$ cat config.mk
export PLATFORM = asap7
export DESIGN_NAME = serial_adder
export DESIGN_NICKNAME = d
export VERILOG_FILES = /design/src/rtl/serial_adder.sv
export SDC_FILE = /design/constraint.sdc
export NUM_CORES = 1
export LEC_CHECK = 0
export BUFFER_PORTS_ARGS = -buffer_cell BUFx4_ASAP7_75t_R
export CAP_MARGIN = 0
export CORE_MARGIN = 2.5
export CORE_UTILIZATION = 50
export CORNER = BC
export DETAILED_ROUTE_END_ITERATION = 10
export GPL_TIMING_DRIVEN = 0
export PLACE_DENSITY_LB_ADDON = 0.05
export SYNTH_ARGS = -nofsm -noshare
export SYNTH_HDL_FRONTEND = slang
export SYNTH_SLANG_ARGS = --single-unit
$ cat constraint.sdc
# times in ps, capacitances in fF
create_clock -name clk -period 347 [get_ports clk]
set_input_delay 52.05 -clock clk [delete_from_list [all_inputs] [get_ports clk]]
set_output_delay 52.05 -clock clk [all_outputs]
set_load 1 [all_outputs]
$ cat src/rtl/serial_adder.sv
// Bit-serial adder: WIDTH-bit a + b + cin, one bit per clock, LSB first,
// through a single full-adder cell with a registered carry.

module full_adder (
   input  logic a,
   input  logic b,
   input  logic carry_in,
   output logic sum,
   output logic carry_out
);
   assign sum       = a ^ b ^ carry_in;
   assign carry_out = (a & b) | (a & carry_in) | (b & carry_in);
endmodule

module serial_adder #(
   parameter int WIDTH = 8
) (
   input  logic             clk,
   input  logic             rst_n,
   input  logic             start,
   input  logic [WIDTH-1:0] a,
   input  logic [WIDTH-1:0] b,
   input  logic             cin,
   output logic             busy,
   output logic             done,
   output logic [WIDTH-1:0] sum,
   output logic             cout
);
   localparam int CW = (WIDTH > 1) ? $clog2(WIDTH) : 1;

   typedef enum logic [1:0] {IDLE, RUN, DONE} state_t;

   state_t           state, state_nxt;
   logic [WIDTH-1:0] shift_a, shift_b, partial;
   logic             carry;
   logic [CW-1:0]    cnt;
   logic             fa_sum, fa_cout;
   logic             last_bit, accept;

   full_adder u_fa (
      .a         (shift_a[0]),
      .b         (shift_b[0]),
      .carry_in  (carry),
      .sum       (fa_sum),
      .carry_out (fa_cout)
   );

   assign last_bit = (cnt == CW'(WIDTH - 1));
   // New operands are only taken when no operation is in flight.
   assign accept   = start && ((state == IDLE) || (state == DONE));

   always_ff @(posedge clk) begin
      if (!rst_n) begin
         state   <= IDLE;
         shift_a <= '0;
         shift_b <= '0;
         partial <= '0;
         carry   <= 1'b0;
         cnt     <= '0;
         sum     <= '0;
         cout    <= 1'b0;
      end else begin
         state <= state_nxt;
         if (accept) begin
            shift_a <= a;
            shift_b <= b;
            carry   <= cin;
            cnt     <= '0;
            partial <= '0;
         end else if (state == RUN) begin
            shift_a <= shift_a >> 1;
            shift_b <= shift_b >> 1;
            carry   <= fa_cout;
            partial <= {fa_sum, partial[WIDTH-1:1]};
            if (last_bit) begin
               sum  <= {fa_sum, partial[WIDTH-1:1]};
               cout <= fa_cout;
            end else begin
               cnt <= cnt + CW'(1);
            end
         end
      end
   end

   always_comb begin
      state_nxt = state;
      case (state)
         IDLE:    if (start) state_nxt = RUN;
         RUN:     if (last_bit) state_nxt = DONE;
         DONE:    state_nxt = start ? RUN : IDLE;
         default: state_nxt = IDLE;
      endcase
   end

   always_comb begin
      busy = 1'b0;
      done = 1'b0;
      case (state)
         RUN:     busy = 1'b1;
         DONE:    done = 1'b1;
         default: ;
      endcase
   end

endmodule

Word level (Yosys, flattened, before mapping):

Cells that the tools add are included.

* register bits after elaboration: 39
* word-level logic and storage cells: 44

* multiplexer cells: 12
* reduce and logical (&&, ||, !) cells: 8
* bitwise gates (word level): 10
* add/subtract/negate cells: 1
* equal/unequal tests: 5

Operator list (number)
* $mux 8: 4
* $pmux 2 s3: 1
* $mux 1: 5
* $mux 2: 2
* $ne 2x2->1 const B: 2
* $reduce_and 2->1: 2
* $add 3x1->3 const B: 1
* $and 1x1->1: 3
* $eq 3x3->1 const B: 1
* $not 1->1: 3
* $reduce_and 3->1: 1
* $eq 2x1->1 const B: 1
* $eq 2x2->1 const B: 1
* $logic_not 2->1: 1
* $or 1x1->1: 2
* $reduce_bool 2->1: 1
* $reduce_or 2->1: 1
* $xor 1x1->1: 2
* $logic_and 1x1->1: 1
* $logic_or 1x1->1: 1

Depth between registers and ports, before layout:

Gate-level depths: netlist of run 1.

* word-level depth: 5
* mapped depth: 5

Hierarchy:

A second synthesis of run 1 with hierarchy kept.

* cells, all modules: 192
* area total of the unflattened synthesis: 25.486 µm²

By module, submodules not included
* serial_adder: sequential area each 11.081 µm², area an instance 25.136 µm², instances 1, cells an instance 189
* full_adder: sequential area each 0.000 µm², area an instance 0.350 µm², instances 1, cells an instance 3

Worst setup path before layout of run 1:

Ideal clock, no wire load.

* kind: flip-flop to flip-flop
* start: register shift_b[0]
* end: register sum[7]
* cell stages (with the launch flop): 6
* data required time: 336.9 ps
* slack: 194.7 ps
* setup time: 10.1 ps
* arrival time: 142.2 ps
* cells stage by stage: DFFHQNx1 > INVx1 > FAx1 > INVx1 > OR5x1 > OA211x2

* longest elaborated chain between the ends: 2

Ends and longest elaborated chain
* from (decl): line 34 `logic [WIDTH-1:0] shift_a, shift_b, partial;`
* from (signal assigned): line 72 `shift_b <= shift_b >> 1;`
* $xor 1x1->1 (2 in a row): line 11 `assign sum = a ^ b ^ carry_in;`
* to (signal assigned): line 76 `sum <= {fa_sum, partial[WIDTH-1:1]};`
* to (decl): line 26 `output logic [WIDTH-1:0] sum,`

No other way between the ends.
A chain may end at the register's enable or synchronous reset.

Final worst setup path of run 1:

* start: register state[0]
* end: output port busy

* longest elaborated chain between the ends: 2

Ends and longest elaborated chain
* from (decl): line 33 `state_t state, state_nxt;`
* from (signal assigned): line 63 `state <= state_nxt;`
* $eq 2x1->1: line 98 `case (state)`
* $mux 1: line 98
* to (decl): line 24 `output logic busy,`

No other way between the ends.

==> results of run 1 <==
## layout make-up
class,count,area (sq um)
Clock buffer,7,0.831
Timing Repair Buffer,30,3.06
Fill cell,256,16.7
Inverter,35,1.60
Sequential cell,38,11.1
Tap cell,50,1.46
Buffer,17,1.46
Multi-Input combinational cell,102,11.5
Clock inverter,1,0.0729
## sequential cells by signal (all words and copies together) (netlist names)
register	count
partial	7
shift_b	8
state	2
shift_a	8
carry	1
sum	8
cnt	3
cout	1
## worst paths after layout
check	end	cells after the start	slack, ps	startpoint
max	busy	5	121	state[0]$_SDFFE_PN0P_
min reg2reg	shift_a[1]$_SDFFE_PN0P_	1	40	shift_a[1]$_SDFFE_PN0P_
min	shift_b[5]$_SDFFE_PN0P_	3	32	b[5]
max reg2reg	sum[7]$_SDFFE_PN0P_	5	191	shift_b[0]$_SDFFE_PN0P_
## cells in the mapped netlist (all sizes together)
cell type  count  share of area [%]
AND2           9                3.1
AND3           5                1.7
AND4           1               0.40
AO21          12                4.1
AO32           8                3.6
AOI221         7                5.6
BUF           17                5.7
DFFHQN        38                 43
FA             1               0.80
INV           35                6.2
NAND2          2                1.1
NOR2           2               0.68
OA21           7                2.8
OA211         23                 10
OAI21          8                3.6
OR2            1               0.34
OR3            5                1.7
OR4            1               0.40
OR5           10                4.5
## cell families (layout without fill, tap and decap cells)
logic type | Yosys count | in the layout | share of synthesized area, %
AOI/OAI and AO/OA | 65 | 65 | 30.2
buffers and inverters | 52 | 90 | 11.9
DFF | 38 | 38 | 43.2
and+or+nand+nor | 36 | 36 | 14.0
adders and majority gates | 1 | 1 | 0.795
## per-stage QoR
stage / std cells / cell area (sq um) / worst slack [ps] / total power, mW / hold slack [ps]
6_report: 280 / 31.1 / 121 / 0.361 / 31.6
5_1_grt: 280 / 31.1 / 113 / 0.369 / 30.9
4_1_cts: 280 / 31.1 / 122 / 0.361 / 31.4
3_5_place_dp: 272 / 30.2 / 168 / 0.249 / 38.8
3_3_place_gp: 272 / 30.2 / 169 / 0.248 / 38.7
2_1_floorplan: 192 / 25.7 / 195 / 0.234 / 37.6
## layer usage
layer	up-vias	global-route usage [%]
M2	1039	9.90
M3	106	8.65
M7	-	0
M5	0	2.15
M6	0	0
M1	757	-
M4	21	1.84
## power groups by stage
stage                     combinational, mW  clock, mW  sequential (mW)
final                                0.0609      0.118            0.182
after global routing                 0.0634      0.123            0.183
after CTS                            0.0606      0.118            0.182
after detailed placement             0.0604          0            0.189
after global placement               0.0595          0            0.188
after floorplan                      0.0463          0            0.188
## placed cells by master, fill, tap and decap left out, drive strengths merged
master and count:
BUF 54, DFFHQN 38, INV 36, OA211 23, AO21 12, OR5 10
AND2 9, AO32 8, OAI21 8, OA21 7, AOI221 7, AND3 5
OR3 5, NAND2 2, NOR2 2, AND4 1, OR2 1, OR4 1
FA 1
## worst register-to-register path, delay by kind of cell (launching register included)
| kind | cells | stage delay [ps] |
|---|---|---|
| AO/OA/AOI/OAI | 1 | 26 |
| adder cells (fa/ha/maj) | 1 | 31 |
| flip-flops | 1 | 43 |
| buffers and inverters | 2 | 25 |
| AND/OR/NAND/NOR | 1 | 32 |
==> flow_summary.yaml, run 1 <==
clock_tree:
  ctsHoldBuffers: 0
  cts_root_buf: "BUFx2"
  cts.sinks: 38
  htree_num_levels: 2
  cts_resized: 0
  clkTransAtPathRegs_ps: 26
  cts_setup_buffers: 0
  cts_buffers: 5
  insertion_delay_ps: 39
  clockBufferDepth: 2
  cts_tree: "built"
final_layout:
  utilization_pct: 65.1
  area_growth_syn_to_layout_pct: 21.1
  layout-drive-gt1-share_pct: 43.0
  finalNetCount: 250
  n_antenna_cell: 0
floorplan:
  ios: 31
  rows: 25
  die_y_um: 12.2
  die_area_sq_um: 148
  initial_utilization_pct: 53.8
  die_w_um: 12.2
  coreArea_sq_um: 47.7
routing:
  wl_m3_um: 256
  wl_m2_um: 214
  via_per_inst: 6.87
  post_drt_wl_per_cell_um: 2.00
  m4_length_um: 54
  first_pass_iters: 3
  initialDrtViolationCount: 42
  highest_layer: "M5"
  wl_um: 559
  ant_nets: 0
  via_count: 1923
  drc: 0
worst_setup_path:
  cp_cell_sequence: "BUFx6f, INVx4, NAND2x2, INVx3, BUFx4"
  startpoint_type: "flop"
  critPathArrivalTime_ps: 173
  max_stage_delay_ps: 42
  endpoint_kind: "primary output"
  crit_required_ps: 295
  crit_type: "reg -> out"
  path_delay_family: "buffers and inverters"
  path_buf_inv: 4
  critPathMaxFanout: 10
  crit_slowest_cell: "DFFHQNx1"
placed_design:
  io_buffers: 30
  dpl.hpwl_um: 425
  globalplace.congestion: 0.520
pwr:
  p_seq_share_pct: 50.4
  pwr-share-comb_pct: 16.8
  p_int_mw: 0.268
  ir_drop_uv: 2650
  power.switching_mw: 0.0935
  power.share.clock_pct: 32.7
  switching_share_pct: 25.9
  p_leak_nw: 19.3
  p_per_area_nw_per_um2: 11600
sta:
  rsz0062_at_grt: "false"
  finalMaxSlewViolations: 0
  setup_tns_ps: 0
  fin_skew_ps: 2.93
  worst_pin_slew_ps: 35.3
  slew_headroom_pct: 89.0
  finalCritPeriodShare_pct: 65.0
  setup_viol: 0
  finalHoldViolations: 0
  period_needed_ps: 226
  fmaxAchievable_mhz: 4430
grt:
  grt_max_degree: 13
  grt.total_usage_pct: 4.62
  grt_pass1_vias: 1825
  grt_pass1_wl_um: 881
  grt_overflow_total: 0
logic_synthesis:
  yosys_warnings: 1
  synth_seq_cells: 38
  ys_seq_area_share_pct: 43.2
  postSynthCellCount: 192
  avgSynthCellArea_sq_um: 0.134
  netlist_area_sq_um: 25.7
  synthesis.nets: 213
  ys_types: 24
min_path:
  hold_class: "in -> reg"
outcome:
  outcome: "finished clean"
job:
  drv_cap: 0
Power figures use the tool's default switching activity.
==> inputs of run 2 (changes only) <==
clock period = 195 ps   (was 347 ps; I/O delays follow)
==> flow_summary.yaml, run 2 (same netlist as run 1, synthesis figures left out) <==
worst_setup_path:
  crit_required_ps: 166
  critPathMaxFanout: 10
  rr_startpoint: "state[0]$_SDFFE_PN0P_"
  crit_type: "reg -> out"
  critPathArrivalTime_ps: 158
  cp-endpoint: "busy"
  startpoint_type: "flop"
  endpoint_kind: "primary output"
  worstReg2RegEnd: "partial[6]$_SDFFE_PP0P_"
  r2r.worst_path.cells: 6
  r2r_slack_ps: 30
  crit_start: "state[1]$_SDFFE_PN0P_"
routing:
  via_count: 1933
  via_per_inst: 6.85
  first_pass_iters: 3
  ant_nets: 0
  initialDrtViolationCount: 54
  post_drt_wl_per_cell_um: 1.99
  wl_um: 562
  drc: 0
final_layout:
  utilization_pct: 65.6
  area_growth_syn_to_layout_pct: 22.0
  final_cell_mix: "DFFHQNx1 (38), INVx1 (33), BUFx4 (30), OA211x2 (23), BUFx2 (15)"
  top_regs: "shift_a (8), shift_b (8), sum (8)"
  final_common_cell: "DFFHQNx1"
  layout-drive-gt1-share_pct: 43.5
  seq_area_sq_um: 11.1
  multi_input_area_sq_um: 11.5
  n_antenna_cell: 0
  fill_cells: 255
  finalNetCount: 252
placed_design:
  io_buffers: 30
  dpl_worst_slack_ps: 35.5
  globalplace.congestion: 0.520
  dpl.hpwl_um: 425
grt:
  grt.total_usage_pct: 4.64
  grt_pass1_wl_um: 885
  grt_overflow_total: 0
  grt_pass1_vias: 1832
  grt_max_degree: 13
floorplan:
  initial_utilization_pct: 53.8
  ios: 31
  die_y_um: 12.2
  die_area_sq_um: 148
  rows: 25
  coreArea_sq_um: 47.7
  die_w_um: 12.2
clock_tree:
  cts_tree: "built"
  cts.sinks: 38
  cts_root_buf: "BUFx2"
  htree_num_levels: 2
  clockBufferDepth: 2
  ctsHoldBuffers: 0
  cts_buffers: 5
  clkTransAtPathRegs_ps: 26
  insertion_delay_ps: 39
sta:
  finalMaxSlewViolations: 0
  slew_headroom_pct: 88.9
  rsz0062_at_grt: "false"
  fin_ws_ps: 7.79
  finalHoldViolations: 0
  worst_pin_slew_ps: 35.4
  fmaxAchievable_mhz: 5340
  period_needed_ps: 187
  setup_viol: 0
  finalCritPeriodShare_pct: 96.0
  setup_tns_ps: 0
  fin_skew_ps: 2.86
outcome:
  outcome: "finished clean"
pwr:
  total_power_mw: 0.646
  p_per_area_nw_per_um2: 20600
  p_leak_nw: 19.5
  ir_drop_uv: 4900
job:
  drv_cap: 0
min_path:
  hold_class: "in -> reg"
[run 2: worst min-delay path by stage]
stage / start / end / slack (ps) / depth (start not counted)
6_report: b[5] / shift_b[5]$_SDFFE_PN0P_ / 9 / 3
5_1_grt: b[5] / shift_b[5]$_SDFFE_PN0P_ / 8 / 3
3_3_place_gp: shift_a[1]$_SDFFE_PN0P_ / shift_a[1]$_SDFFE_PN0P_ / 39 / 1
3_5_place_dp: shift_b[0]$_SDFFE_PN0P_ / shift_b[0]$_SDFFE_PN0P_ / 39 / 1
4_1_cts: b[4] / shift_b[4]$_SDFFE_PN0P_ / 9 / 3
2_1_floorplan: b[0] / shift_b[0]$_SDFFE_PN0P_ / 34 / 2
[run 2: repair_timing]
item	in CTS	in global routing
setup endpoints to repair	1	2
pin swaps	1	1
gates resized for setup	0	3
setup buffers	1	1
[run 2: stage by stage]
step           instance area, sq um  hold WS, ps  cells
2_1_floorplan                  25.7         33.7    192
3_3_place_gp                   30.2         38.7    272
3_5_place_dp                   30.2         38.8    272
4_1_cts                        31.2         8.65    281
5_1_grt                        31.3         8.09    282
6_report                       31.3         8.69    282
[run 2: final cells by class]
class | instances | share of cell area [%]
Buffer | 17 | 4.75
Clock buffer | 7 | 2.65
Clock inverter | 1 | 0.233
Inverter | 35 | 5.17
Multi-Input combinational cell | 102 | 36.8
Sequential cell | 38 | 35.4
Tap cell | 50 | 4.66
Timing Repair Buffer | 32 | 10.3
[run 2: worst max-delay path: stages, from the launching register on]
cell      delay [ps]
DFFHQNx1          42
BUFx2             27
NAND2x2           16
INVx4             12
BUFx4             22
[run 2: power breakdown]
group	switching (mW)	total, mW	internal [mW]
combinational	0.0543	0.111	0.0566
clock	0.104	0.210	0.107
sequential	0.00916	0.324	0.315
[run 2: layer usage]
layer	vias up	routed length (um)	track usage (%)
M7	-	0	0
M6	0	0	0
M5	0	33	2.15
M4	19	52	1.84
M3	118	258	8.71
M2	1035	218	9.92
M1	761	-	-
==> inputs of run 3 (changes only) <==
CORE_ASPECT_RATIO = 0.7   (was unset)
SLEW_MARGIN = 20   (was unset)
==> flow_summary.yaml, run 3 (same netlist as run 1, synthesis figures left out) <==
routing:
  drc: 0
  via_count: 1904
  m4_length_um: 68
  first_pass_iters: 4
  wl_um: 539
  ant_nets: 0
  initialDrtViolationCount: 69
  via_per_inst: 6.97
  post_drt_wl_per_cell_um: 1.97
  wl_m2_um: 213
  wl_m3_um: 240
final_layout:
  top_regs: "shift_a (8), shift_b (8), sum (8)"
  area_growth_syn_to_layout_pct: 19.7
  fill_cells: 253
  final_area_sq_um: 30.7
  finalNetCount: 252
  layout-drive-gt1-share_pct: 43.3
  final_cell_mix: "DFFHQNx1 (38), INVx1 (33), BUFx4 (30), OA211x2 (23), BUFx2 (15)"
  final_common_cell: "DFFHQNx1"
  n_antenna_cell: 0
pwr:
  ir_drop_uv: 5550
  p_leak_nw: 19.2
  pwr-share-comb_pct: 18.8
  p_seq_share_pct: 55.7
  power.switching_mw: 0.161
  power.share.clock_pct: 25.5
  p_per_area_nw_per_um2: 18900
  switching_share_pct: 27.6
  p_int_mw: 0.421
outcome:
  outcome: "finished clean"
sta:
  fmaxAchievable_mhz: 5320
  slew_headroom_pct: 89.1
  fin_skew_ps: 3.35
  worst_pin_slew_ps: 34.8
  setup_viol: 0
  finalMaxSlewViolations: 0
  rsz0062_at_grt: "false"
  finalCritPeriodShare_pct: 96.5
  setup_tns_ps: 0
  period_needed_ps: 188
  finalHoldViolations: 0
floorplan:
  coreArea_sq_um: 48.1
  rows: 21
  die_y_um: 11.0
  die_area_sq_um: 149
  ios: 31
  die_w_um: 13.6
  initial_utilization_pct: 53.4
worst_setup_path:
  max_stage_delay_ps: 41
  r2r.worst_path.cells: 6
  cp_cell_sequence: "BUFx6f, BUFx2, AND2x2, BUFx4"
  worstReg2RegEnd: "partial[6]$_SDFFE_PP0P_"
  r2r_slack_ps: 29
  crit_required_ps: 166
  startpoint_type: "flop"
  path_delay_family: "buffers and inverters"
  critPathArrivalTime_ps: 159
  crit_type: "reg -> out"
  crit_start: "state[0]$_SDFFE_PN0P_"
  critPathMaxFanout: 10
  endpoint_kind: "primary output"
  rr_startpoint: "state[0]$_SDFFE_PN0P_"
  path_buf_inv: 3
  crit_slowest_cell: "DFFHQNx1"
grt:
  grt_overflow_total: 0
  grt_pass1_vias: 1765
  grt.total_usage_pct: 4.45
  grt_max_degree: 12
  grt_pass1_wl_um: 870
placed_design:
  io_buffers: 30
  placed_area_sq_um: 30.0
  dpl.hpwl_um: 416
  globalplace.congestion: 0.522
clock_tree:
  clockBufferDepth: 2
  htree_num_levels: 2
  insertion_delay_ps: 39
  cts.sinks: 38
  clkTransAtPathRegs_ps: 26
  cts_root_buf: "BUFx2"
  cts_tree: "built"
  cts_buffers: 5
min_path:
  min_to: "shift_b[5]$_SDFFE_PN0P_"
  holdPathStages: 3
  hold_class: "in -> reg"
  hold_start: "b[5]"
job:
  drv_cap: 0
-- run 3: cell count changes in the layout (fill, tap and decap cells not counted), sizes merged --
cell and delta:
BUF -1
-- run 3: repair_timing --
action | in CTS | in global routing
setup buffers | 1 | 1
hold buffers | 0 | 0
gates resized for setup | 0 | 3
setup endpoints to repair | 1 | 2
pin swaps | 1 | 0
-- run 3: power by group through the flow --
stage	Sequential (mW)	Combinational, mW	Clock (mW)
after global placement	0.335	0.106	0
after CTS	0.324	0.109	0.149
after global routing	0.325	0.115	0.159
after detailed placement	0.336	0.107	0
final	0.324	0.110	0.148
after floorplan	0.335	0.0825	0
-- run 3: metrics by stage --
step	instances	hold WS, ps	setup slack, ps	utilization (%)	power (mW)
floorplan	192	33.7	42.7	-	0.417
global placement	264	38.8	36.2	62.3	0.441
detailed placement	264	39.1	31.9	62.3	0.443
CTS	272	8.36	2.95	63.7	0.581
global route	273	6.90	1.83	63.9	0.599
finish	273	8.48	6.91	63.9	0.582
-- run 3: worst register-to-register path: stages, from the launching register on --
cell and delay (ps):
DFFHQNx1 41, BUFx6f 17, BUFx3 19, NAND2x2 16, AND2x2 22, BUFx3 21, OA211x2 22
-- run 3: worst max path at each step --
stage / depth (start not counted) / endpoint
finish: 4 / done
detailed placement: 5 / sum[7]$_SDFFE_PN0P_
global route: 4 / done
CTS: 4 / done
floorplan: 5 / sum[7]$_SDFFE_PN0P_
global placement: 5 / sum[7]$_SDFFE_PN0P_
-- run 3: layer usage --
layer	part of all wire [%]	global-route usage, %	vias to the layer above
M3	45	8.23	143
M4	13	1.88	23
M1	-	-	760
M6	0	0	0
M2	40	10.4	978
M7	0	0	-
M5	3.2	1.13	0
-- run 3: final cells by class --
cell class	instances	area (sq um)	area share [%]
clock inverter	1	0.0729	0.237
inverter	35	1.62	5.27
buffer	17	1.49	4.84
timing repair buffer	32	3.24	10.5
tap	42	1.22	3.98
sequential	38	11.1	36.1
clock buffer	6	0.481	1.57
multi-input combinational	102	11.5	37.5
